$ cat src/rtl/usb_in_ep_mux_pkg.sv
// Shared types and helpers for the USB IN endpoint client multiplexer.
package usb_in_mux_pkg;

  localparam int unsigned BYTE_W = 8;

  typedef enum logic [1:0] {
    IDLE     = 2'd0,
    REQ      = 2'd1,
    OWN      = 2'd2,
    WAIT_ACK = 2'd3
  } in_mux_state_t;

  // Index width for n items; never less than one bit.
  function automatic int unsigned clog2(input int unsigned n);
    int unsigned w;
    w = 1;
    while ((32'd1 << w) < n) w = w + 1;
    return w;
  endfunction

endpackage

$ cat src/rtl/usb_in_ep_mux_picker.sv
// Combinational round-robin picker: first set request at or after the pointer, wrapping.
module usb_rr_picker
  import usb_in_mux_pkg::*;
#(
  parameter int unsigned NUM_CLIENTS = 4,
  parameter int unsigned IDX_W       = clog2(NUM_CLIENTS)
) (
  input  logic [NUM_CLIENTS-1:0] i_req,
  input  logic [IDX_W-1:0]       i_rr_ptr,
  output logic [IDX_W-1:0]       o_winner,
  output logic                   o_any
);

  // Scan from the farthest offset down so the nearest hit is written last.
  always_comb begin
    int unsigned idx;
    o_winner = '0;
    o_any    = 1'b0;
    idx      = 0;
    for (int off = int'(NUM_CLIENTS) - 1; off >= 0; off--) begin
      idx = (int'(i_rr_ptr) + off) % int'(NUM_CLIENTS);
      if (i_req[IDX_W'(idx)]) begin
        o_winner = IDX_W'(idx);
        o_any    = 1'b1;
      end
    end
  end

endmodule

$ cat src/rtl/usb_in_ep_mux.sv
// Shares one usb_fs_pe IN endpoint slot among NUM_CLIENTS clients, one packet per grant.
// Optional idle-load watchdog enabled by defining USB_IN_MUX_TIMEOUT_EN.
module usb_in_ep_mux
  import usb_in_mux_pkg::*;
#(
  parameter int unsigned NUM_CLIENTS    = 4,
  parameter logic [15:0] TIMEOUT_CYCLES = 16'd48000
) (
  input  logic                          clk,
  input  logic                          reset,
  input  logic [NUM_CLIENTS-1:0]        client_req,
  output logic [NUM_CLIENTS-1:0]        client_grant,
  output logic [NUM_CLIENTS-1:0]        client_data_free,
  input  logic [NUM_CLIENTS-1:0]        client_data_put,
  input  logic [BYTE_W*NUM_CLIENTS-1:0] client_data,
  input  logic [NUM_CLIENTS-1:0]        client_data_done,
  input  logic [NUM_CLIENTS-1:0]        client_stall,
  output logic [NUM_CLIENTS-1:0]        client_acked,
  output logic                          ep_req,
  input  logic                          ep_grant,
  input  logic                          ep_data_free,
  output logic                          ep_data_put,
  output logic [BYTE_W-1:0]             ep_data,
  output logic                          ep_data_done,
  output logic                          ep_stall,
  input  logic                          ep_acked,
  output logic                          timeout_flag
);

  localparam int unsigned IDX_W = clog2(NUM_CLIENTS);

  in_mux_state_t          r_state, w_state_nxt;
  logic [IDX_W-1:0]       r_owner, w_owner_nxt;
  logic [IDX_W-1:0]       r_rr_ptr, w_rr_nxt;
  logic [IDX_W-1:0]       w_winner, w_owner_inc;
  logic                   w_any;
  logic                   w_timeout;
  logic [NUM_CLIENTS-1:0] w_owner_oh;
  logic [BYTE_W-1:0]      w_lanes [NUM_CLIENTS];
  logic [BYTE_W-1:0]      w_lane;

  usb_rr_picker #(
    .NUM_CLIENTS (NUM_CLIENTS),
    .IDX_W       (IDX_W)
  ) u_picker (
    .i_req    (client_req),
    .i_rr_ptr (r_rr_ptr),
    .o_winner (w_winner),
    .o_any    (w_any)
  );

  for (genvar g = 0; g < int'(NUM_CLIENTS); g++) begin : g_lane
    assign w_lanes[g] = client_data[BYTE_W*g +: BYTE_W];
  end

  assign w_lane      = w_lanes[r_owner];
  assign w_owner_oh  = NUM_CLIENTS'(1) << r_owner;
  assign w_owner_inc = (r_owner == IDX_W'(NUM_CLIENTS - 1)) ? '0 : r_owner + IDX_W'(1);

`ifdef USB_IN_MUX_TIMEOUT_EN
  logic [15:0] r_cnt;

  // Counts owned cycles without a byte; cleared by a put or by leaving OWN.
  always_ff @(posedge clk or posedge reset) begin
    if (reset) begin
      r_cnt <= '0;
    end else if (r_state != OWN || client_data_put[r_owner]) begin
      r_cnt <= '0;
    end else begin
      r_cnt <= r_cnt + 16'd1;
    end
  end

  assign w_timeout    = (r_state == OWN) && ep_grant && !client_data_put[r_owner] &&
                        (r_cnt == TIMEOUT_CYCLES - 16'd1);
  assign timeout_flag = w_timeout;
`else
  logic w_unused_timeout;
  assign w_unused_timeout = ^TIMEOUT_CYCLES;
  assign w_timeout        = 1'b0;
  assign timeout_flag     = 1'b0;
`endif

  always_ff @(posedge clk or posedge reset) begin
    if (reset) begin
      r_state  <= IDLE;
      r_owner  <= '0;
      r_rr_ptr <= '0;
    end else begin
      r_state  <= w_state_nxt;
      r_owner  <= w_owner_nxt;
      r_rr_ptr <= w_rr_nxt;
    end
  end

  // Next-state and output decode; a revoked grant drops to IDLE without advancing the pointer.
  always_comb begin
    w_state_nxt      = r_state;
    w_owner_nxt      = r_owner;
    w_rr_nxt         = r_rr_ptr;
    client_grant     = '0;
    client_data_free = '0;
    client_acked     = '0;
    ep_req           = 1'b0;
    ep_data_put      = 1'b0;
    ep_data          = '0;
    ep_data_done     = 1'b0;
    ep_stall         = 1'b0;

    case (r_state)
      IDLE: begin
        if (w_any) begin
          w_owner_nxt = w_winner;
          w_state_nxt = REQ;
        end
      end

      REQ: begin
        ep_req = 1'b1;
        if (!client_req[r_owner]) begin
          w_state_nxt = IDLE;
        end else if (ep_grant) begin
          w_state_nxt = OWN;
        end
      end

      OWN: begin
        ep_req           = 1'b1;
        client_grant     = w_owner_oh;
        client_data_free = ep_data_free ? w_owner_oh : '0;
        ep_data_put      = client_data_put[r_owner];
        ep_data          = w_lane;
        ep_stall         = client_stall[r_owner];
        ep_data_done     = client_data_done[r_owner] | w_timeout;
        if (!ep_grant) begin
          w_state_nxt = IDLE;
        end else if (client_data_done[r_owner] || w_timeout) begin
          w_state_nxt = WAIT_ACK;
        end else if (!client_req[r_owner]) begin
          w_rr_nxt    = w_owner_inc;
          w_state_nxt = IDLE;
        end
      end

      WAIT_ACK: begin
        ep_req       = 1'b1;
        client_grant = w_owner_oh;
        client_acked = ep_acked ? w_owner_oh : '0;
        if (ep_acked) begin
          w_rr_nxt    = w_owner_inc;
          w_state_nxt = IDLE;
        end else if (!ep_grant) begin
          w_state_nxt = IDLE;
        end
      end

      default: w_state_nxt = IDLE;
    endcase
  end

endmodule

$ cat config.mk
export PLATFORM = ihp-sg13g2
export DESIGN_NAME = usb_in_ep_mux
export DESIGN_NICKNAME = d
export VERILOG_FILES = /design/src/rtl/usb_in_ep_mux_pkg.sv /design/src/rtl/usb_in_ep_mux_picker.sv /design/src/rtl/usb_in_ep_mux.sv
export SDC_FILE = /design/constraint.sdc
export NUM_CORES = 1
export LEC_CHECK = 0
export BUFFER_PORTS_ARGS = -buffer_cell sg13g2_buf_2
export CELL_PAD_IN_SITES_DETAIL_PLACEMENT = 0
export CELL_PAD_IN_SITES_GLOBAL_PLACEMENT = 2
export CORE_MARGIN = 24
export CORE_UTILIZATION = 25
export CTS_BUF_LIST = sg13g2_buf_4 sg13g2_buf_8
export DETAILED_ROUTE_END_ITERATION = 8
export HOLD_SLACK_MARGIN = 0.03
export PLACE_DENSITY_LB_ADDON = 0.12
export SETUP_SLACK_MARGIN = 0.05
export SLEW_MARGIN = 20
export SYNTH_ARGS = -nofsm -noshare
export SYNTH_HDL_FRONTEND = slang
export SYNTH_SLANG_ARGS = --single-unit
export TNS_END_PERCENT = 30
$ cat constraint.sdc
create_clock -name clk -period 1.7 [get_ports clk]
set_input_delay 0 -clock clk [delete_from_list [all_inputs] [get_ports clk]]
set_output_delay 0 -clock clk [all_outputs]
set_load 0.02 [all_outputs]
Yosys cells after proc, flatten, opt, wreduce, memory -nomap -nowiden

Cells that the tools add are included.
W data, S select, Z words.

Register bits: 6
Bits in latches: 0
Memory bits (writable): 0
Memory bits (read-only): 0
Input bits: 53
Output and inout bits: 25
Word-level logic and storage cells: 86
Memories: 0

Add/subtract/negate cells: 4
Multiply operators: 0
Divide/modulo/power cells: 0
Magnitude comparators: 6
Eq/ne operators: 12
Shifts and indexed selects: 1
Mux-type cells: 52
Bitwise logic cells: 1
Reduce and logical (&&, ||, !) cells: 7

Operators by type and width:

| cell                  | count |
|---|---|
| $mux W2               | 17 |
| $mux W8               | 3 |
| $mux W4               | 5 |
| $bmux W1 S2           | 8 |
| $bmux W8 S2           | 1 |
| $mux W1               | 16 |
| $lt A2 B3 Y1 const B  | 5 |
| $ne A2 B2 Y1 const B  | 4 |
| $pmux W2 S4           | 1 |
| $eq A2 B2 Y1 const B  | 3 |
| $ne A3 B3 Y1 const B  | 2 |
| $reduce_and A5 Y1     | 1 |
| $add A2 B1 Y2 const B | 2 |
| $add A2 B2 Y2 const B | 2 |
| $ne A4 B4 Y1 const B  | 1 |
| $pmux W2 S2           | 1 |
| $reduce_and A4 Y1     | 1 |
| $shl A1 B2 Y4 const A | 1 |
| $ge A3 B3 Y1 const B  | 1 |
| $not A2 Y3            | 1 |
| $reduce_or A3 Y1      | 1 |
| $eq A2 B1 Y1 const B  | 1 |
| $logic_not A2 Y1      | 1 |
| $ne A2 B1 Y1 const B  | 1 |
| 3 further kinds       | 3 |

Longest topological paths before layout

Gate-level depths: netlist of run 1.

Word-level depth: 9
Depth in mapped cells: 5
Gate-level depth less buffers: 4

Modules after synthesis

From an unflattened synthesis of run 1, not the netlist that was laid out.

Cells, all modules: 96
Area, all modules: 1507.7 µm²

By module, submodules not included:

| module        | instances | cells each | area each (µm²) | sequential area each (µm²) |
|---|---|---|---|---|
| usb_in_ep_mux | 1         | 83         | 1373.5          | 293.9 |
| usb_rr_picker | 1         | 13         | 134.3           | 0.0 |

Worst setup path before layout of run 1

No wires, ideal clock.

Kind: flip-flop to flip-flop
Start: register r_owner[1]
End: register r_rr_ptr[1]
Library setup time: 0.118 ns
Arrival time: 0.875 ns
Data required time: 1.582 ns
Path slack: 0.706 ns
Cell stages (with the launch flop): 6
Path buffers: 1
Period minus slack after synthesis: 0.994 ns
Cells stage by stage: dfrbpq_1 buf_16 mux4_1 o21ai_1 nand2_2 mux2_1

Longest elaborated chain between the ends: 6
Elaborated cells on any way between the ends: 15

Ends and longest elaborated chain:

| what                                                 | line                 | text |
|---|---|---|
| start: declaration                                   | usb_in_ep_mux.sv:33  | `logic [IDX_W-1:0] r_owner, w_owner_nxt;` |
| start signal: assignment                             | usb_in_ep_mux.sv:91  | `r_owner <= w_owner_nxt;` |
| $add A2 B1 Y2 / $eq A2 B2 Y1 (equally long branches) | usb_in_ep_mux.sv:58  | `assign w_owner_inc = (r_owner == IDX_W'(NUM_CLIENTS - 1)) ? '0 : r_owner + IDX_W'(1);` |
| $mux W2                                              | usb_in_ep_mux.sv:58  |  |
| $mux W2                                              | usb_in_ep_mux.sv:139 | `end else if (!client_req[r_owner]) begin` |
| $mux W2                                              | usb_in_ep_mux.sv:137 | `end else if (client_data_done[r_owner] \|\| w_timeout) begin` |
| $mux W2                                              | usb_in_ep_mux.sv:135 | `if (!ep_grant) begin` |
| $pmux W2 S2                                          | usb_in_ep_mux.sv:110 | `case (r_state)` |
| end signal: assignment                               | usb_in_ep_mux.sv:92  | `r_rr_ptr <= w_rr_nxt;` |
| end: declaration                                     | usb_in_ep_mux.sv:34  | `logic [IDX_W-1:0] r_rr_ptr, w_rr_nxt;` |

Parallel ways exist; a longest one is shown, timed or not. The select of a mux whose other input is x is not followed.
A chain may end at the register's enable or synchronous reset.

Worst setup path after layout of run 1

Start: register r_owner[0]
End: output ep_stall

Longest elaborated chain between the ends: 3

Ends and longest elaborated chain:

| what                          | line                 | text |
|---|---|---|
| $bmux W1 S2                   | usb_in_ep_mux.sv:133 | `ep_stall = client_stall[r_owner];` |
| $mux W1 (not written as such) | usb_in_ep_mux.sv:133 |  |
| $mux W1                       | usb_in_ep_mux.sv:110 |  |
| end: declaration              | usb_in_ep_mux.sv:25  | `output logic ep_stall,` |

Every way passes these cells. The select of a mux whose other input is x is not followed.

==> results of run 1 <==
-- worst max-delay path by stage --
stage / start / endpoint / slack [ns] / depth (start not counted)
2_1_floorplan: r_owner[1] / r_rr_ptr[1] / 0.71 / 5
3_3_place_gp: r_owner[0] / ep_data_put / 0.61 / 4
3_5_place_dp: r_owner[0] / ep_stall / 0.58 / 4
4_1_cts: r_owner[0] / ep_stall / 0.40 / 4
5_1_grt: r_owner[0] / ep_data[7] / 0.34 / 4
6_report: r_owner[0] / ep_stall / 0.43 / 4
-- power by group --
group	internal [W]	switching (W)
combinational	0.000483	0.000362
clock	0.0000643	0.0000349
sequential	0.000287	0.0000636
total	0.000834	0.000460
-- worst min-delay path, cell delays in order --
cell and delay, ns:
buf_2 0.07, nand3_1 0.04, a22oi_1 0.06
-- synthesized netlist by cell type --
library cell,count,area share [%]
mux2_1,4,4.8
inv_1,5,1.8
a22oi_1,1,0.72
nor2_1,13,6.3
buf_4,1,0.96
tielo,1,0.48
nand2_1,4,1.9
buf_1,4,1.9
nand2_2,1,0.72
nor2b_1,4,2.4
o21ai_1,5,3.0
a21o_1,2,1.7
buf_16,1,3.0
nor3_1,4,2.4
buf_2,1,0.60
dfrbpq_1,6,20
and2_1,12,7.2
a221oi_1,1,0.96
or2_1,2,1.2
mux4_1,12,30
a21oi_1,6,3.6
nor4_1,1,0.72
nand3_1,2,1.2
nand2b_1,4,2.4
-- metrics by stage --
stage               hold slack, ns  std cells  utilization [%]  instance area, sq um  worst slack [ns]
floorplan                    0.113         97                -                  1510             0.706
global placement             0.214        171             38.4                  2130             0.614
detailed placement           0.220        171             38.4                  2130             0.584
CTS                         0.0545        174             39.2                  2180             0.402
global route                0.0884        174             39.2                  2180             0.337
finish                      0.0585        174             39.2                  2180             0.431
-- layout by cell type, fill, tap and decap left out --
cell type and n:
nor2b_1 4, nor3_1 4, nand3_1 2, o21ai_1 5, mux2_1 4, tielo 1, nor4_1 1, dfrbpq_1 6
a221oi_1 1, nand2b_1 4, nand2_2 1, and2_1 12, mux4_1 12, inv_1 5, buf_2 76, or2_1 2
a22oi_1 1, buf_4 3, a21oi_1 6, buf_1 5, a21o_1 2, nand2_1 4, nor2_1 13
-- cells by family (layout without fill, tap and decap cells) --
logic type	count (synthesis)	after routing	share of synthesized area, %
and+or+nand+nor	47	47	26.5
muxes	16	16	35.2
other	1	1	0.482
AOI/OAI and AO/OA	15	15	10.0
DFF	6	6	19.5
buffers and inverters	12	89	8.31
-- layer usage --
metal	track usage [%]	vias up	wire length (microns)
Metal1	-	515	-
Metal2	12.2	427	3120
Metal3	7.71	6	2450
Metal4	0	0	10
Metal5	0	-	0
-- registers in the layout, indices dropped and copies added (netlist names) --
name / cells
r_owner: 2
r_state: 2
r_rr_ptr: 2
-- cell type report --
type	instances	area, sq um
Clock buffer	3	43.5
Fill cell	380	3370
Inverter	5	27.2
Multi-Input combinational cell	78	1080
Sequential cell	6	294
Tie cell	1	7.26
Timing Repair Buffer	81	726
==> results.toml, run 1 <==
[min_path]
hold_path_class = "input port to flop"
hold_depth = 3
hold_start = "ep_grant"
holdPathEnd = "r_state[1]"

[cts]
clock_path_buffers = 2
cts.reportedPaths.clkPinSlew_ns = 0.03
post-cts-setup-buffers = 0
cts_hold_buf = 0
root_buffer = "buf_4"
cts_sinks = 6
h-tree-depth = 1
cts_tree = "built"
postCtsResizedCells = 0
numCtsBuffers = 3
clkLatencyLatePin_ns = 0.16

[critical_path]
cp-start-kind = "flop"
critical_path_arrival_ns = 1.27
crit_family = "buffers and inverters"
critPathMaxStageDelay_ns = 0.35
rrSetupSlack_ns = 0.61
endpoint_kind = "output pin"
r2r-end = "r_rr_ptr[1]"
crit_type = "flop to output pin"
path_cells = "buf_1 > mux4_1 > and2_1 > buf_2"
cpMaxStageDelayCell = "buf_1"
critPathRequiredTime_ns = 1.70
reg2reg_from = "r_owner[0]"
reg2reg_depth = 4
critPathMaxFanout = 8
cp.buffers_inverters = 2

[detailed_routing]
post_drt_wl_per_cell_microns = 32.0
drt_iter0_drc = 47
wirelength_mm = 5.57
firstDrtPassIters = 4
drc = 0
vias = 948
viasPerCell = 5.45
ant_nets = 0

[synthesis]
yosys.cell_types.count = 24
ys_warn_count = 1
avgSynthCellArea_sq_um = 15.5
synth_fp_nets = 150
ys_seq_area_share_pct = 19.5
syn_inst = 97
synth-seq-cells = 6
syn_area_sq_um = 1510

[die]
dieArea_sq_um = 15800
die_x_microns = 126
start_util_pct = 27.1
io_pins = 78
die_y_microns = 126
tap-cell-count = 0
core_area_sq_um = 5550
rows = 19

[run_status]
status = "finished, final reports clean"

[timing]
fin_crit_ns = 1.27
slew_headroom_pct = 84.9
tns_ns = 0
worstMarginPinSlew_ns = 0.380
fin_crit_sh_pct = 74.7
skew_ns = 0.00310
slew_viol_final = 0
drv_fanout = 0
setup_violations = 0
hold_viol = 0
rsz0062_at_grt = "false"
fmax_ghz = 0.788

[pwr]
leakage_nw = 219
ir_drop_v = 0.00219
power-per-cell-area_nw_per_um2 = 594
total_power_w = 0.00129

[finish]
final_nets = 229
diodes = 0
area_delta_synth_final_pct = 44.6
layout-drive-gt1-share_pct = 46.0

[grt]
grt_pass1_vias = 1100
grt_max_degree = 9
grt_overflow = 0
grtUsageTotal_pct = 4.86
antenna_found_initial = 0
grt_pass1_wl_mm = 8.26

[placement]
port_buffers = 76
gp_congestion = 0.587
dpl.hpwl_mm = 4.99

[job]
drv_cap = 0
(Power assumes the default switching activity.)
==> inputs of run 2 (changes only) <==
--- a/config.mk
+++ b/config.mk
@@ -9,7 +9,7 @@
 export CELL_PAD_IN_SITES_DETAIL_PLACEMENT = 0
 export CELL_PAD_IN_SITES_GLOBAL_PLACEMENT = 2
 export CORE_MARGIN = 24
-export CORE_UTILIZATION = 25
+export CORE_UTILIZATION = 21
 export CTS_BUF_LIST = sg13g2_buf_4 sg13g2_buf_8
 export DETAILED_ROUTE_END_ITERATION = 8
 export HOLD_SLACK_MARGIN = 0.03
==> constraint.sdc (replaced) <==
create_clock -name clk -period 1 [get_ports clk]
set_input_delay 0 -clock clk [delete_from_list [all_inputs] [get_ports clk]]
set_output_delay 0 -clock clk [all_outputs]
set_load 0.02 [all_outputs]
==> results.toml, run 2 (synthesis results as in run 1) <==
[run_status]
status = "finished with violations"
violations = "negative setup slack"

[cts]
clkLatencyLatePin_ns = 0.16
cts_tree = "built"
h-tree-depth = 1
cts_sinks = 6
numCtsBuffers = 3
cts.reportedPaths.clkPinSlew_ns = 0.04
root_buffer = "buf_4"
clock_path_buffers = 2

[detailed_routing]
ant_nets = 0
vias = 1020
firstDrtPassIters = 4
wl_metal4_microns = 31
drt_iter0_drc = 39
dr_wl_metal3_mm = 2.56
metal2Wirelength_mm = 3.65
post_drt_wl_per_cell_microns = 32.5
wirelength_mm = 6.24
viasPerCell = 5.31
drc = 0

[die]
die_y_microns = 133
rows = 21
io_pins = 78
core_area_sq_um = 6710
die_x_microns = 133
dieArea_sq_um = 17600
start_util_pct = 22.5
tap-cell-count = 0

[critical_path]
path_cells = "buf_8 > buf_16 > buf_16 > buf_1 > nand2b_1 > buf_2 > nor2_2 > buf_8"
reg2reg_from = "r_owner[0]"
cpMaxStageDelayCell = "dfrbpq_2"
critical_path_arrival_ns = 1.00
cp-start-kind = "flop"
critPathRequiredTime_ns = 1.00
critPathMaxStageDelay_ns = 0.20
endpoint_kind = "output pin"
critPathMaxFanout = 6
startpoint = "r_owner[0]"
crit_type = "flop to output pin"

[pwr]
leakage_nw = 275
seqPwrFrac_pct = 20.6
p_sw_w = 0.000937
internal_power_w = 0.00192
swShare_pct = 32.8
pwr-share-clk_pct = 6.4
power_frac_comb_pct = 73.0
power-per-cell-area_nw_per_um2 = 1070
ir_drop_v = 0.00445

[finish]
top_regs = "r_owner (2), r_rr_ptr (2), r_state (2)"
fillers = 443
diodes = 0
layout_commonest_cell = "buf_2"
fin_util_pct = 39.9
layout-drive-gt1-share_pct = 54.7
fin_cells = 192
ff_latch_area_sq_um = 299
final_nets = 246
mostFrequentLayoutCells = "buf_2 (71), buf_8 (13), mux4_1 (12), and2_1 (12), buf_1 (10)"
area_delta_synth_final_pct = 77.7
multi_input_area_sq_um = 1120

[timing]
fmax_ghz = 0.998
fin_crit_ns = 1.00
holdWs_ns = 0.0507
skew_ns = 0.00287
fin_crit_sh_pct = 100
timing.final.ws_setup_ns = -0.00187
rsz0062_at_grt = "true"
drv_fanout = 0
slew_viol_final = 0
setup_violations = 2
slew_headroom_pct = 86.9
worstMarginPinSlew_ns = 0.327
hold_viol = 0

[placement]
dpl.hpwl_mm = 5.36
gp_congestion = 0.594
dp_cells = 184
port_buffers = 76

[job]
drv_cap = 0

[min_path]
hold_start = "ep_grant"
hold_path_class = "input port to flop"

[grt]
grt_pass1_wl_mm = 9.17
grt_max_degree = 9
grt_pass1_vias = 1158
grt_overflow = 0
grtUsageTotal_pct = 4.81
antenna_found_initial = 0
==> run 2: cell count changes in the layout (fill, tap and decap cells not counted), sizes merged <==
cell / delta
inv: +1
buf: +17
==> run 2: what timing repair did <==
item                       CTS  global route
pin swaps                    2             2
hold buffers                 0             0
setup buffers                3             1
setup endpoints to repair   25            26
resized for setup           33             9
==> run 2: power by group through the flow <==
| stage | Clock, W | Combinational, W | Sequential, W |
|---|---|---|---|
| floorplan | 0 | 0.00124 | 0.000545 |
| global placement | 0 | 0.00158 | 0.000573 |
| detailed placement | 0 | 0.00161 | 0.000577 |
| CTS | 0.000188 | 0.00202 | 0.000581 |
| global route | 0.000202 | 0.00222 | 0.000603 |
| finish | 0.000183 | 0.00209 | 0.000587 |
==> run 2: stage by stage <==
stage	setup TNS, ns	setup slack, ns	cell area (sq um)	total power (W)
floorplan	0	0.0504	1520	0.00179
global placement	0	0.0811	2230	0.00216
detailed placement	-2.77	-0.185	2250	0.00219
CTS	-0.0134	-0.0108	2600	0.00279
global route	-0.563	-0.0640	2680	0.00303
finish	-0.00236	-0.00187	2680	0.00286
==> run 2: area by class of cell <==
type | instances | area share, %
clock buffer | 3 | 1.63
timing repair buffer | 98 | 43.9
inverter | 5 | 1.02
clock inverter | 1 | 0.203
tie | 1 | 0.271
sequential | 6 | 11.2
multi-input combinational | 78 | 41.8
==> run 2: per-layer routing <==
layer	GRT usage (%)	up-vias	share of wire, %
Metal4	0	0	0.50
Metal3	7.21	8	41
Metal5	0	-	0
Metal2	12.6	458	59
Metal1	-	554	-
==> run 2: path summary, 6_finish.rpt <==
path | endpoint | slack (ns) | cells past startpoint
setup / recovery | client_grant[2] | -0.002 | 8
hold / removal | r_state[1] | 0.05 | 3
setup reg to reg | r_state[1] | -0.002 | 6
hold reg to reg | r_rr_ptr[1] | 0.37 | 1
max in group asynchronous | r_owner[1] | 0.79 | 2
min in group asynchronous | r_state[1] | 0.18 | 2
==> run 2: worst max-delay path, delay by kind of cell, from the launching register on <==
kind | cells | cell delay [ns]
flops | 1 | 0.20
buf+inv | 6 | 0.48
simple gates | 2 | 0.16
==> inputs of run 3 (changes only) <==
--- a/config.mk
+++ b/config.mk
@@ -11,10 +11,10 @@
 export CORE_MARGIN = 24
 export CORE_UTILIZATION = 21
 export CTS_BUF_LIST = sg13g2_buf_4 sg13g2_buf_8
+export CTS_CLUSTER_DIAMETER = 200
 export DETAILED_ROUTE_END_ITERATION = 8
 export HOLD_SLACK_MARGIN = 0.03
 export PLACE_DENSITY_LB_ADDON = 0.12
-export SETUP_SLACK_MARGIN = 0.05
 export SLEW_MARGIN = 20
 export SYNTH_ARGS = -nofsm -noshare
 export SYNTH_HDL_FRONTEND = slang
==> results.toml, run 3 (synthesis results as in run 1) <==
[run_status]
status = "finished, final reports clean"

[job]
drv_cap = 0

[timing]
holdWs_ns = 0.0537
rsz0062_at_grt = "true"
worstMarginPinSlew_ns = 0.279
hold_viol = 0
setup_violations = 0
skew_ns = 0.000962
fin_crit_sh_pct = 94.7
fmax_ghz = 1.06
slew_headroom_pct = 88.9
fin_crit_ns = 0.947
slew_viol_final = 0
drv_fanout = 0
timing.final.ws_setup_ns = 0.0527

[grt]
antenna_found_initial = 0
grt_max_degree = 9
grtUsageTotal_pct = 4.58
grt_overflow = 0
grt_pass1_vias = 1157
grt_pass1_wl_mm = 8.68

[cts]
clock_path_buffers = 2
root_buffer = "buf_4"
cts_sinks = 6
cts.reportedPaths.clkPinSlew_ns = 0.03
cts_tree = "built"
numCtsBuffers = 3
h-tree-depth = 1
cts_hold_buf = 0
clkLatencyLatePin_ns = 0.16

[pwr]
power_frac_comb_pct = 69.0
power-per-cell-area_nw_per_um2 = 1040
p_sw_w = 0.000836
seqPwrFrac_pct = 24.1
leakage_nw = 284
pwr-share-clk_pct = 6.9
ir_drop_v = 0.00678
swShare_pct = 34.0
internal_power_w = 0.00163

[detailed_routing]
drc = 0
post_drt_wl_per_cell_microns = 32.0
vias = 998
firstDrtPassIters = 3
ant_nets = 0
viasPerCell = 5.37
wirelength_mm = 5.95
drt_iter0_drc = 54

[critical_path]
rrSetupSlack_ns = 0.05
critPathRequiredTime_ns = 1.04
crit_cells = 4
critPathMaxStageDelay_ns = 0.26
cp-start-kind = "flop"
crit_type = "flop to flop"
r2r-end = "r_rr_ptr[1]"
path_cells = "mux4_1 > o21ai_1 > nand2_2 > mux2_1"
reg2reg_from = "r_owner[0]"
critical_path_arrival_ns = 0.99
crit_family = "multiplexers"
cpMaxStageDelayCell = "mux4_1"
startpoint = "r_owner[0]"
reg2reg_depth = 4
cp.buffers_inverters = 0
endpoint_kind = "flop"
critPathMaxFanout = 2

[die]
dieArea_sq_um = 17600
tap-cell-count = 0
io_pins = 78
core_area_sq_um = 6710
start_util_pct = 22.5
die_y_microns = 133
rows = 21
die_x_microns = 133

[finish]
top_regs = "r_owner (2), r_rr_ptr (2), r_state (2)"
fin_util_pct = 35.3
diodes = 0
area_delta_synth_final_pct = 57.3
final_nets = 241
fillers = 457
layout-drive-gt1-share_pct = 50.5
layout_commonest_cell = "buf_2"
mostFrequentLayoutCells = "buf_2 (76), nor2_1 (13), mux4_1 (12), and2_1 (12), buf_1 (10)"
fin_cells = 186

[min_path]
holdPathEnd = "r_state[1]"
hold_depth = 3
hold_start = "ep_grant"
hold_path_class = "input port to flop"

[placement]
place_ws_ns = 0.0268
dpl.hpwl_mm = 5.31
gp_congestion = 0.569
port_buffers = 76
dp_cells = 181
-- run 3: cell count changes in the layout (fill, tap and decap cells not counted), moves of 2 or more --
| cell | before | now |
|---|---|---|
| buf_16 | 3 | 0 |
| buf_2 | 71 | 76 |
| nor2_2 | 5 | 0 |
| nor2_1 | 8 | 13 |
| buf_4 | 4 | 6 |
| buf_8 | 13 | 4 |
-- run 3: how the worst max path moves through the flow --
stage,slack (ns),end
after CTS,0.004,ep_data[0]
after detailed placement,0.03,r_rr_ptr[1]
after floorplan,0.006,r_rr_ptr[1]
final,0.05,r_rr_ptr[1]
after global placement,0.04,r_rr_ptr[1]
after global routing,-0.01,r_rr_ptr[1]
-- run 3: timing repair --
| action | in CTS | in global routing |
|---|---|---|
| setup buffers | 0 | 2 |
| gates resized for setup | 11 | 9 |
| pin swaps | 0 | 2 |
| endpoints found under the setup margin | 23 | 24 |
-- run 3: area by class of cell --
class                           count  area (sq um)  share of cell area, %
Clock buffer                        3          43.5                   1.84
Inverter                            5          27.2                   1.15
Sequential cell                     6           301                   12.7
Timing Repair Buffer               93           900                   38.0
Tie cell                            1          7.26                  0.306
Multi-Input combinational cell     78          1090                   46.0
-- run 3: metal layers --
layer   up-vias  wire length, microns  share of wire, %  global-route usage (%)
Metal1      540                     -                 -                       -
Metal2      450                  3630                61                    12.6
Metal3        8                  2290                38                    6.40
Metal4        0                    35              0.59                       0
Metal5        -                     0                 0                       0
-- run 3: stage by stage --
step	TNS [ns]	total power, W	instance area [sq um]
after global placement	0	0.00212	2220
after global routing	-0.0218	0.00264	2370
after CTS	0	0.00240	2310
final	0	0.00246	2370
after detailed placement	0	0.00214	2220
after floorplan	0	0.00176	1510
-- run 3: worst register-to-register path, stage delays in order (launching register included) --
cell,delay [ns]
dfrbpq_2,0.20
mux4_1,0.26
o21ai_1,0.15
nand2_2,0.09
mux2_1,0.14
-- run 3: power by group through the flow --
stage	Clock (W)	Combinational [W]	Sequential (W)
global placement	0	0.00155	0.000571
detailed placement	0	0.00157	0.000575
finish	0.000170	0.00170	0.000593
floorplan	0	0.00122	0.000538
global route	0.000183	0.00184	0.000616
CTS	0.000173	0.00165	0.000579
